$ cat src/rtl/md_pkg.sv
// md_pkg: shared definitions for the multiply/divide unit.
//   - md_op operation codes
//   - FSM state encoding (IDLE, MUL, DIV)
//   - accumulate-mode codes used by the optional multiply-accumulate ops
//   - md_cnt_width(): width of the multiply latency counter
package md_pkg;

   localparam logic [3:0] OP_NONE  = 4'd0;
   localparam logic [3:0] OP_MULT  = 4'd1;
   localparam logic [3:0] OP_MULTU = 4'd2;
   localparam logic [3:0] OP_DIV   = 4'd3;
   localparam logic [3:0] OP_DIVU  = 4'd4;
   localparam logic [3:0] OP_MTHI  = 4'd5;
   localparam logic [3:0] OP_MTLO  = 4'd6;
   localparam logic [3:0] OP_MADD  = 4'd7;
   localparam logic [3:0] OP_MADDU = 4'd8;
   localparam logic [3:0] OP_MSUB  = 4'd9;
   localparam logic [3:0] OP_MSUBU = 4'd10;

   // How the product is combined with {hi,lo} at multiply completion.
   localparam logic [1:0] ACC_NONE = 2'd0;
   localparam logic [1:0] ACC_ADD  = 2'd1;
   localparam logic [1:0] ACC_SUB  = 2'd2;

   typedef enum logic [1:0] {
      ST_IDLE = 2'd0,
      ST_MUL  = 2'd1,
      ST_DIV  = 2'd2
   } md_state_t;

   // Counter must hold values 0..mult_cycles.
   function automatic int md_cnt_width(input int mult_cycles);
      return $clog2(mult_cycles + 1);
   endfunction

endpackage

$ cat src/rtl/md_divider.sv
// md_divider: unsigned iterative restoring divider, one quotient bit per cycle.
//   clk, rst_n          : clock, asynchronous active-low reset
//   load                : start a division; operands are sampled and the first
//                         quotient bit is produced at this same edge
//   dividend, divisor   : WIDTH-bit unsigned operands
//   done                : one-cycle pulse, quotient/remainder valid while high
//   quotient, remainder : registered results
// The load edge performs the first of WIDTH steps, so done is high in the
// (WIDTH)th cycle after load and the parent can commit at the WIDTH-th edge.
module md_divider
   import md_pkg::*;
#(
   parameter int WIDTH = 32
) (
   input  logic             clk,
   input  logic             rst_n,
   input  logic             load,
   input  logic [WIDTH-1:0] dividend,
   input  logic [WIDTH-1:0] divisor,
   output logic             done,
   output logic [WIDTH-1:0] quotient,
   output logic [WIDTH-1:0] remainder
);

   localparam int CNT_W = $clog2(WIDTH + 1);

   logic [WIDTH-1:0] rem_r;
   logic [WIDTH-1:0] quo_r;
   logic [WIDTH-1:0] dvs_r;
   logic [CNT_W-1:0] cnt_r;
   logic             done_r;

   logic [WIDTH-1:0] src_rem_s;
   logic [WIDTH-1:0] src_quo_s;
   logic [WIDTH-1:0] src_dvs_s;
   logic [WIDTH:0]   shifted_s;
   logic [WIDTH:0]   diff_s;
   logic [WIDTH-1:0] nxt_rem_s;
   logic [WIDTH-1:0] nxt_quo_s;

   // One restoring step; on load the step starts from fresh operands.
   always_comb begin
      if (load) begin
         src_rem_s = {WIDTH{1'b0}};
         src_quo_s = dividend;
         src_dvs_s = divisor;
      end else begin
         src_rem_s = rem_r;
         src_quo_s = quo_r;
         src_dvs_s = dvs_r;
      end
      shifted_s = {src_rem_s, src_quo_s[WIDTH-1]};
      diff_s    = shifted_s - {1'b0, src_dvs_s};
      // Remainder stays below the divisor, so bit WIDTH of the difference
      // is set exactly when the trial subtraction underflows.
      if (diff_s[WIDTH]) begin
         nxt_rem_s = shifted_s[WIDTH-1:0];
         nxt_quo_s = {src_quo_s[WIDTH-2:0], 1'b0};
      end else begin
         nxt_rem_s = diff_s[WIDTH-1:0];
         nxt_quo_s = {src_quo_s[WIDTH-2:0], 1'b1};
      end
   end

   // Iteration state, step counter and completion pulse.
   always_ff @(posedge clk or negedge rst_n) begin
      if (!rst_n) begin
         rem_r  <= {WIDTH{1'b0}};
         quo_r  <= {WIDTH{1'b0}};
         dvs_r  <= {WIDTH{1'b0}};
         cnt_r  <= {CNT_W{1'b0}};
         done_r <= 1'b0;
      end else if (load) begin
         rem_r  <= nxt_rem_s;
         quo_r  <= nxt_quo_s;
         dvs_r  <= divisor;
         cnt_r  <= CNT_W'(WIDTH - 1);
         done_r <= 1'b0;
      end else if (cnt_r != {CNT_W{1'b0}}) begin
         rem_r  <= nxt_rem_s;
         quo_r  <= nxt_quo_s;
         cnt_r  <= cnt_r - CNT_W'(1);
         done_r <= (cnt_r == CNT_W'(1));
      end else begin
         done_r <= 1'b0;
      end
   end

   assign done      = done_r;
   assign quotient  = quo_r;
   assign remainder = rem_r;

endmodule

$ cat src/rtl/md_unit.sv
// md_unit: multi-cycle multiply/divide unit owning the HI/LO registers.
//   clk, rst_n : clock, asynchronous active-low reset
//   start      : request strobe, accepted only while busy=0
//   md_op      : operation code (md_pkg OP_*)
//   a, b       : rs / rt operands
//   busy       : operation in flight (registered)
//   hi, lo     : architectural HI/LO registers
// Optional feature macro MDU_MADD_EN: enables MADD/MADDU/MSUB/MSUBU, which
// add/subtract the product to {hi,lo} as sampled at completion. Without it
// those codes decode as NONE and no accumulate adder exists.
module md_unit
   import md_pkg::*;
#(
   parameter int WIDTH       = 32,
   parameter int MULT_CYCLES = 5
) (
   input  logic             clk,
   input  logic             rst_n,
   input  logic             start,
   input  logic [3:0]       md_op,
   input  logic [WIDTH-1:0] a,
   input  logic [WIDTH-1:0] b,
   output logic             busy,
   output logic [WIDTH-1:0] hi,
   output logic [WIDTH-1:0] lo
);

   localparam int CW = md_cnt_width(MULT_CYCLES);
   localparam int W2 = 2 * WIDTH;

   function automatic logic [WIDTH-1:0] negate(input logic [WIDTH-1:0] v);
      return {WIDTH{1'b0}} - v;
   endfunction

   md_state_t        state_r;
   logic [CW-1:0]    cnt_r;
   logic [W2-1:0]    prod_r;
   logic [WIDTH-1:0] hi_r;
   logic [WIDTH-1:0] lo_r;
   logic             busy_r;
   logic             q_neg_r;
   logic             r_neg_r;
   logic             dz_r;
`ifdef MDU_MADD_EN
   logic [1:0]       acc_r;
   logic [1:0]       op_acc_s;
`endif

   logic             accept_s;
   logic             op_mul_s;
   logic             op_div_s;
   logic             op_signed_s;
   logic             op_mthi_s;
   logic             op_mtlo_s;
   logic [W2-1:0]    a_ext_s;
   logic [W2-1:0]    b_ext_s;
   logic [W2-1:0]    prod_s;
   logic             a_neg_s;
   logic             b_neg_s;
   logic [WIDTH-1:0] mag_a_s;
   logic [WIDTH-1:0] mag_b_s;
   logic             div_load_s;
   logic             div_done_s;
   logic [WIDTH-1:0] div_quo_s;
   logic [WIDTH-1:0] div_rem_s;
   logic [WIDTH-1:0] quo_fix_s;
   logic [WIDTH-1:0] rem_fix_s;
   logic [W2-1:0]    mul_result_s;

   assign accept_s = start & ~busy_r;

   // Operation decode; undefined codes fall through as no-ops.
   always_comb begin
      op_mul_s    = 1'b0;
      op_div_s    = 1'b0;
      op_signed_s = 1'b0;
      op_mthi_s   = 1'b0;
      op_mtlo_s   = 1'b0;
`ifdef MDU_MADD_EN
      op_acc_s    = ACC_NONE;
`endif
      case (md_op)
         OP_MULT:  begin op_mul_s = 1'b1; op_signed_s = 1'b1; end
         OP_MULTU: op_mul_s = 1'b1;
         OP_DIV:   begin op_div_s = 1'b1; op_signed_s = 1'b1; end
         OP_DIVU:  op_div_s = 1'b1;
         OP_MTHI:  op_mthi_s = 1'b1;
         OP_MTLO:  op_mtlo_s = 1'b1;
`ifdef MDU_MADD_EN
         OP_MADD:  begin op_mul_s = 1'b1; op_signed_s = 1'b1; op_acc_s = ACC_ADD; end
         OP_MADDU: begin op_mul_s = 1'b1; op_acc_s = ACC_ADD; end
         OP_MSUB:  begin op_mul_s = 1'b1; op_signed_s = 1'b1; op_acc_s = ACC_SUB; end
         OP_MSUBU: begin op_mul_s = 1'b1; op_acc_s = ACC_SUB; end
`endif
         default:  op_mul_s = 1'b0;
      endcase
   end

   // Extending both operands to 2*WIDTH lets one multiplier serve signed and
   // unsigned ops: the low 2*WIDTH bits of the product are correct for both.
   always_comb begin
      if (op_signed_s) begin
         a_ext_s = {{WIDTH{a[WIDTH-1]}}, a};
         b_ext_s = {{WIDTH{b[WIDTH-1]}}, b};
      end else begin
         a_ext_s = {{WIDTH{1'b0}}, a};
         b_ext_s = {{WIDTH{1'b0}}, b};
      end
      prod_s = a_ext_s * b_ext_s;
   end

   // Signed division runs on magnitudes; signs are reapplied at completion.
   always_comb begin
      a_neg_s    = op_signed_s & a[WIDTH-1];
      b_neg_s    = op_signed_s & b[WIDTH-1];
      mag_a_s    = a_neg_s ? negate(a) : a;
      mag_b_s    = b_neg_s ? negate(b) : b;
      div_load_s = accept_s & op_div_s;
      quo_fix_s  = q_neg_r ? negate(div_quo_s) : div_quo_s;
      rem_fix_s  = r_neg_r ? negate(div_rem_s) : div_rem_s;
   end

   // Value written to {hi,lo} when a multiply completes.
   always_comb begin
`ifdef MDU_MADD_EN
      case (acc_r)
         ACC_ADD: mul_result_s = {hi_r, lo_r} + prod_r;
         ACC_SUB: mul_result_s = {hi_r, lo_r} - prod_r;
         default: mul_result_s = prod_r;
      endcase
`else
      mul_result_s = prod_r;
`endif
   end

   md_divider #(
      .WIDTH (WIDTH)
   ) u_divider (
      .clk       (clk),
      .rst_n     (rst_n),
      .load      (div_load_s),
      .dividend  (mag_a_s),
      .divisor   (mag_b_s),
      .done      (div_done_s),
      .quotient  (div_quo_s),
      .remainder (div_rem_s)
   );

   // Control FSM with HI/LO and busy registers.
   always_ff @(posedge clk or negedge rst_n) begin
      if (!rst_n) begin
         state_r <= ST_IDLE;
         cnt_r   <= {CW{1'b0}};
         prod_r  <= {W2{1'b0}};
         hi_r    <= {WIDTH{1'b0}};
         lo_r    <= {WIDTH{1'b0}};
         busy_r  <= 1'b0;
         q_neg_r <= 1'b0;
         r_neg_r <= 1'b0;
         dz_r    <= 1'b0;
`ifdef MDU_MADD_EN
         acc_r   <= ACC_NONE;
`endif
      end else begin
         case (state_r)
            ST_IDLE: begin
               if (accept_s && op_mul_s) begin
                  prod_r  <= prod_s;
                  cnt_r   <= CW'(MULT_CYCLES);
                  busy_r  <= 1'b1;
                  state_r <= ST_MUL;
`ifdef MDU_MADD_EN
                  acc_r   <= op_acc_s;
`endif
               end else if (accept_s && op_div_s) begin
                  q_neg_r <= a_neg_s ^ b_neg_s;
                  r_neg_r <= a_neg_s;
                  dz_r    <= (b == {WIDTH{1'b0}});
                  busy_r  <= 1'b1;
                  state_r <= ST_DIV;
               end else if (accept_s && op_mthi_s) begin
                  hi_r <= a;
               end else if (accept_s && op_mtlo_s) begin
                  lo_r <= a;
               end
            end
            ST_MUL: begin
               cnt_r <= cnt_r - CW'(1);
               if (cnt_r == CW'(1)) begin
                  {hi_r, lo_r} <= mul_result_s;
                  busy_r       <= 1'b0;
                  state_r      <= ST_IDLE;
               end
            end
            ST_DIV: begin
               if (div_done_s) begin
                  // Divide by zero runs full length but leaves HI/LO intact.
                  if (!dz_r) begin
                     lo_r <= quo_fix_s;
                     hi_r <= rem_fix_s;
                  end
                  busy_r  <= 1'b0;
                  state_r <= ST_IDLE;
               end
            end
            default: begin
               busy_r  <= 1'b0;
               state_r <= ST_IDLE;
            end
         endcase
      end
   end

   assign busy = busy_r;
   assign hi   = hi_r;
   assign lo   = lo_r;

endmodule
$ cat config.mk
export PLATFORM = asap7
export DESIGN_NAME = md_unit
export DESIGN_NICKNAME = d
export VERILOG_FILES = /design/src/rtl/md_pkg.sv /design/src/rtl/md_divider.sv /design/src/rtl/md_unit.sv
export SDC_FILE = /design/constraint.sdc
export NUM_CORES = 2
export LEC_CHECK = 0
export BUFFER_PORTS_ARGS = -buffer_cell BUFx4_ASAP7_75t_R
export CORE_ASPECT_RATIO = 0.5
export CORE_MARGIN = 1.5
export CORE_UTILIZATION = 30
export CORNER = WC
export DETAILED_ROUTE_END_ITERATION = 8
export GPL_TIMING_DRIVEN = 0
export PLACE_DENSITY = 0.47
export SLEW_MARGIN = 10
export SYNTH_ARGS = -nofsm -noshare
export SYNTH_HDL_FRONTEND = slang
export SYNTH_SLANG_ARGS = --single-unit
export TNS_END_PERCENT = 5
$ cat constraint.sdc
# times in ps, capacitances in fF
create_clock -name clk -period 6920 [get_ports clk]
set_clock_uncertainty 10 [all_clocks]
set_input_delay 2076 -clock clk [delete_from_list [all_inputs] [get_ports clk]]
set_output_delay 2076 -clock clk [all_outputs]
set_load 5 [all_outputs]
---- After elaboration in Yosys (flattened, before gate mapping) ----
Index checks and enable logic that the tools add are counted.
storage, ports and cells
  flip-flop bits (word level) ............. 240
operators by class
  multiplexer cells ....................... 51
  $add $sub $neg .......................... 7
  reductions and logical operators ........ 19
  equality and inequality tests ........... 20
  bitwise logic cells ..................... 7
  multiply operators ...................... 1
operator list
  cell                     count
  $mux W32                 25
  $pmux W32 S3             2
  $mux W64                 2
  $sub A1 B32 Y32 const A  4
  $mul A64 B64 Y64         1
  $sub A33 B32 Y33         1
  $logic_not A32 Y1        1
  $ne A2 B2 Y1 const B     8
  $eq A4 B3 Y1 const B     3
  $mux W1                  12
  $mux W6                  2
  $eq A4 B2 Y1 const B     2
  $mux W2                  4
  $reduce_and A8 Y1        1
  $reduce_and A7 Y1        1
  $eq A6 B1 Y1 const B     1
  $pmux W2 S3              1
  $pmux W3 S2              1
  $reduce_and A3 Y1        2
  $reduce_bool A6 Y1       1
  $reduce_or A2 Y1         3
  $sub A6 B1 Y6 const B    1
  $and A1 B1 Y1            4
  $eq A4 B1 Y1 const B     1
  15 further kinds         21

---- Logic depth before layout (Yosys ltp) ----
  word-level depth ........................ 10
  gate-level depth with buffers ........... 46
  gate-level depth less buffers ........... 37

---- By module ----
A second synthesis with hierarchy kept.
unflattened totals
  cell total of the unflattened synthesis .. 8432
  area total of the unflattened synthesis .. 937.509 µm²
by module, submodules not included
  module      instances  area each (µm²)  cells an instance
  md_unit     1          819.338          7540
  md_divider  1          118.171          892

---- Worst setup path after synthesis ----
OpenSTA, ideal clock, no wires.
  path type ............................... in2reg
  from .................................... in md_op[2]
  to ...................................... reg prod_r[62], in the netlist mul_result_s[62]
  path slack .............................. 2475.4 ps
  required time ........................... 6875.1 ps
  library setup time ...................... 34.9 ps
  arrival time ............................ 4399.7 ps
  stages .................................. 41
  buffers on the path ..................... 10
  cells stage by stage .................... BUFx2 > NOR2x1 > AND3x1 > BUFx2 > BUFx2 > BUFx2 > BUFx2 > BUFx2 > BUFx2 > BUFx2 > BUFx2 > BUFx2 > NAND2x1 > FAx1 > INVx1 > FAx1 > NAND2x1 > OAI21x1 > [... 5 more ...] > XOR2x2 > FAx1 > INVx1 > FAx1 > INVx1 > FAx1 > XOR2x2 > AND2x2 > AND5x1 > AO21x1 > OAI21x1 > OA222x2 > OAI21x1 > AOI21x1 > OA21x2 > OA21x2 > XNOR2x2 > AO21x1
on the way
  longest elaborated chain between the ends .. 5
RTL lines
  element                                                RTL line                        text
  from (decl)                                            md_unit.sv:20                   input logic [3:0] md_op,
  $eq A4 B2 Y1 or $eq A4 B1 Y1 (tied branches)           md_unit.sv:82                   case (md_op)
  $reduce_or A2 Y1 (no source line)                      --
  $mux W1                                                md_unit.sv:82
  $mux W64 or $logic_and A1 B1 Y1 (tied branches)        md_unit.sv:102, md_unit.sv:167
  $mul A64 B64 Y64 or $reduce_and A2 Y1 (tied branches)  --
  to (signal assigned)                                   md_unit.sv:154                  prod_r <= {W2{1'b0}};
  to (signal assigned)                                   md_unit.sv:168                  prod_r <= prod_s;
  to (decl)                                              md_unit.sv:37                   logic [W2-1:0] prod_r;
Several ways; a longest one is shown, not always the timed one.
A chain may end at the register's enable or synchronous reset.

---- Worst setup path in the final report ----
  from .................................... in md_op[3]
  to ...................................... reg prod_r[62], in the netlist mul_result_s[62]
Same word-level chain as after synthesis.

==> flow_summary.json <==
{
  "ctsHoldBuffers": 0,
  "cp_data_required_time_ps": 6982,
  "synthTopCellsByCount": "2401 x INVx1, 1260 x FAx1, 1198 x AND2x2",
  "synthFlopType": "DFFASRHQNx1",
  "max_stage_delay_ps": 209,
  "grt_start_max_net_pins": 79,
  "yosysSeqAreaShare_pct": 9.95,
  "initial_utilization_pct": 30.1,
  "clock_latency_ps": 111,
  "vias": 70800,
  "syn_inst": 8240,
  "yosysTopAreaCell": "FAx1",
  "cp-end-kind": "flip-flop",
  "fin_crit_sh_pct": 72.1,
  "maxCapViolCount": 0,
  "area_growth_pct": 5.20,
  "grt_pass1_vias": 60700,
  "post-place-ws_ps": 1806,
  "setup_viol": 0,
  "routed_wl_um": 34500,
  "yosys-top-cells-area": "FAx1 28%, INVx1 11%, AND2x2 11%",
  "post_synth_num_cell_types": 43,
  "core-area_um2": 3030,
  "clock-root-buffer": "BUFx16f",
  "drtPass1Iterations": 4,
  "fin_crit_ps": 4987,
  "cp_common_cell": "BUFx2",
  "tns_ps": 0,
  "status": "complete, no violations",
  "crit_fanout": 10,
  "crit_slowest_cell": "FAx1",
  "chipWidth_um": 81.1,
  "postPlaceCellArea_um2": 952,
  "cts_made_buffers": 17,
  "cts_resized": 0,
  "post_drt_wl_per_cell_um": 3.78,
  "async_reset_ff_share_pct": 100,
  "nNetsFinal": 9948,
  "track_usage_pct": 12.0,
  "postCtsSetupRepairBufs": 0,
  "drt_iter0_drc": 1798,
  "critPathLaunchType": "input port",
  "num_rows": 144,
  "synth_most_common_cell": "INVx1",
  "drt.antenna.violating_nets": 0,
  "dieArea_um2": 3410,
  "fin_ws_ps": 1933,
  "hold_slack_ps": 81.8,
  "cts_max_level": 1,
  "io_buffers": 98,
  "slew_viol_final": 0,
  "die_y_um": 42.0,
  "crit_arrival_ps": 5049,
  "synth_top_cell_area_share_pct": 28.1,
  "vias_per_cell": 7.75,
  "drcViolationCount": 0,
  "num_io_pins": 136,
  "drive_gt1_share_pct": 38.4,
  "cts_buffer_depth": 3,
  "antenna_cells": 0,
  "hold_path.class": "flip-flop to flip-flop",
  "max_slew.worst_pin.slew_ps": 308,
  "final_cell_area_um2": 962,
  "fmax_mhz": 201,
  "postSynthAreaPerCell_um2": 0.111,
  "clock-sinks": 240,
  "cts.clk_slew.worst_paths_ps": 24,
  "timing.slew.headroom_pct": 3.63,
  "synth_warnings": 1,
  "overflow": 0,
  "gp_congestion": 0.650,
  "synthesis.area_um2": 914,
  "crit_type": "input port to flip-flop",
  "grt_setup_unrepaired": "no",
  "cts_tree": "built",
  "grt_pass1_wl_um": 46700,
  "ys_ff_latch": 240,
  "hold_violations": 0,
  "dp_hpwl_um": 29300
}
-- routing by layer --
metal	up-vias	GRT usage, %	wire, µm
M3	5388	23.4	16100
M4	386	5.04	4810
M1	21600	-	-
M7	-	0.0618	21
M2	43400	28.1	12800
M5	10	1.80	854
M6	2	0.0107	8
-- metrics by stage --
step	instances	util [%]
2_1_floorplan	8479	-
3_5_place_dp	9099	31.4
3_3_place_gp	9084	31.3
6_report	9135	31.7
4_1_cts	9129	31.7
5_1_grt	9135	31.7
-- path summary, 6_finish.rpt --
path | endpoint | depth (start not counted) | start | slack [ps]
max | mul_result_s[62] | 43 | md_op[3] | 1933
min | u_divider.cnt_r[5] | 1 | u_divider.cnt_r[5] | 82
max reg2reg | u_divider.remainder[27] | 27 | busy | 5167
min reg2reg | u_divider.cnt_r[5] | 1 | u_divider.cnt_r[5] | 82
max in group asynchronous | hi[13] | 3 | rst_n | 4745
min in group asynchronous | u_divider.dvs_r[14] | 1 | rst_n | 1940
-- critical path: cells and delay by family --
kind                       cells  cell delay, ps
xor gates and xnor gates       3             215
AOI/OAI and AO/OA              9             371
adders and majority gates      8             903
and+or+nand+nor                6             353
buffers and inverters         17            1089
-- cell type report --
cell class / count / area [µm²]
Fill cell: 15600 / 2070
Multi-Input combinational cell: 5118 / 682
Tap cell: 507 / 14.8
Clock buffer: 17 / 7.09
Timing Repair Buffer: 119 / 13.6
Sequential cell: 240 / 91.0
Tie cell: 240 / 10.5
Clock inverter: 13 / 1.57
Buffer: 480 / 35.6
Inverter: 2401 / 105
-- kinds of logic after synthesis --
| group | share of synthesized area (%) |
|---|---|
| AOI/OAI and AO/OA | 10.7 |
| xor gates and xnor gates | 14.0 |
| adders and majority gates | 30.3 |
| buffers and inverters | 15.4 |
| DFF | 9.95 |
| other | 0.00479 |
| and+or+nand+nor | 19.7 |
-- sequential cells by signal, indices dropped and copies added (netlist names) --
signal / flops
busy: 1
cnt_r: 3
dz_r: 1
hi: 32
lo: 32
mul_result_s: 64
q_neg_r: 1
r_neg_r: 1
state_r: 2
u_divider.cnt_r: 6
u_divider.done: 1
u_divider.dvs_r: 32
u_divider.quotient: 32
u_divider.remainder: 32
-- cells in the final DEF (no fill, tap or decap), drive strengths merged, types with 57 or more instances in the layout --
cell type	instances
INV	2413
OR3	96
AND2	1199
FA	1260
AND3	135
XNOR2	559
TIEHI	240
BUF	616
OA211	96
OR2	129
AO221	64
MAJ	152
OA21	285
XOR2	236
NAND2	254
DFFASRHQN	240
OAI21	57
AOI21	58
AO21	197
NOR2	160
Power is not shown: default switching activity piles up to over one toggle a cycle in this logic, so the estimate is an artifact.
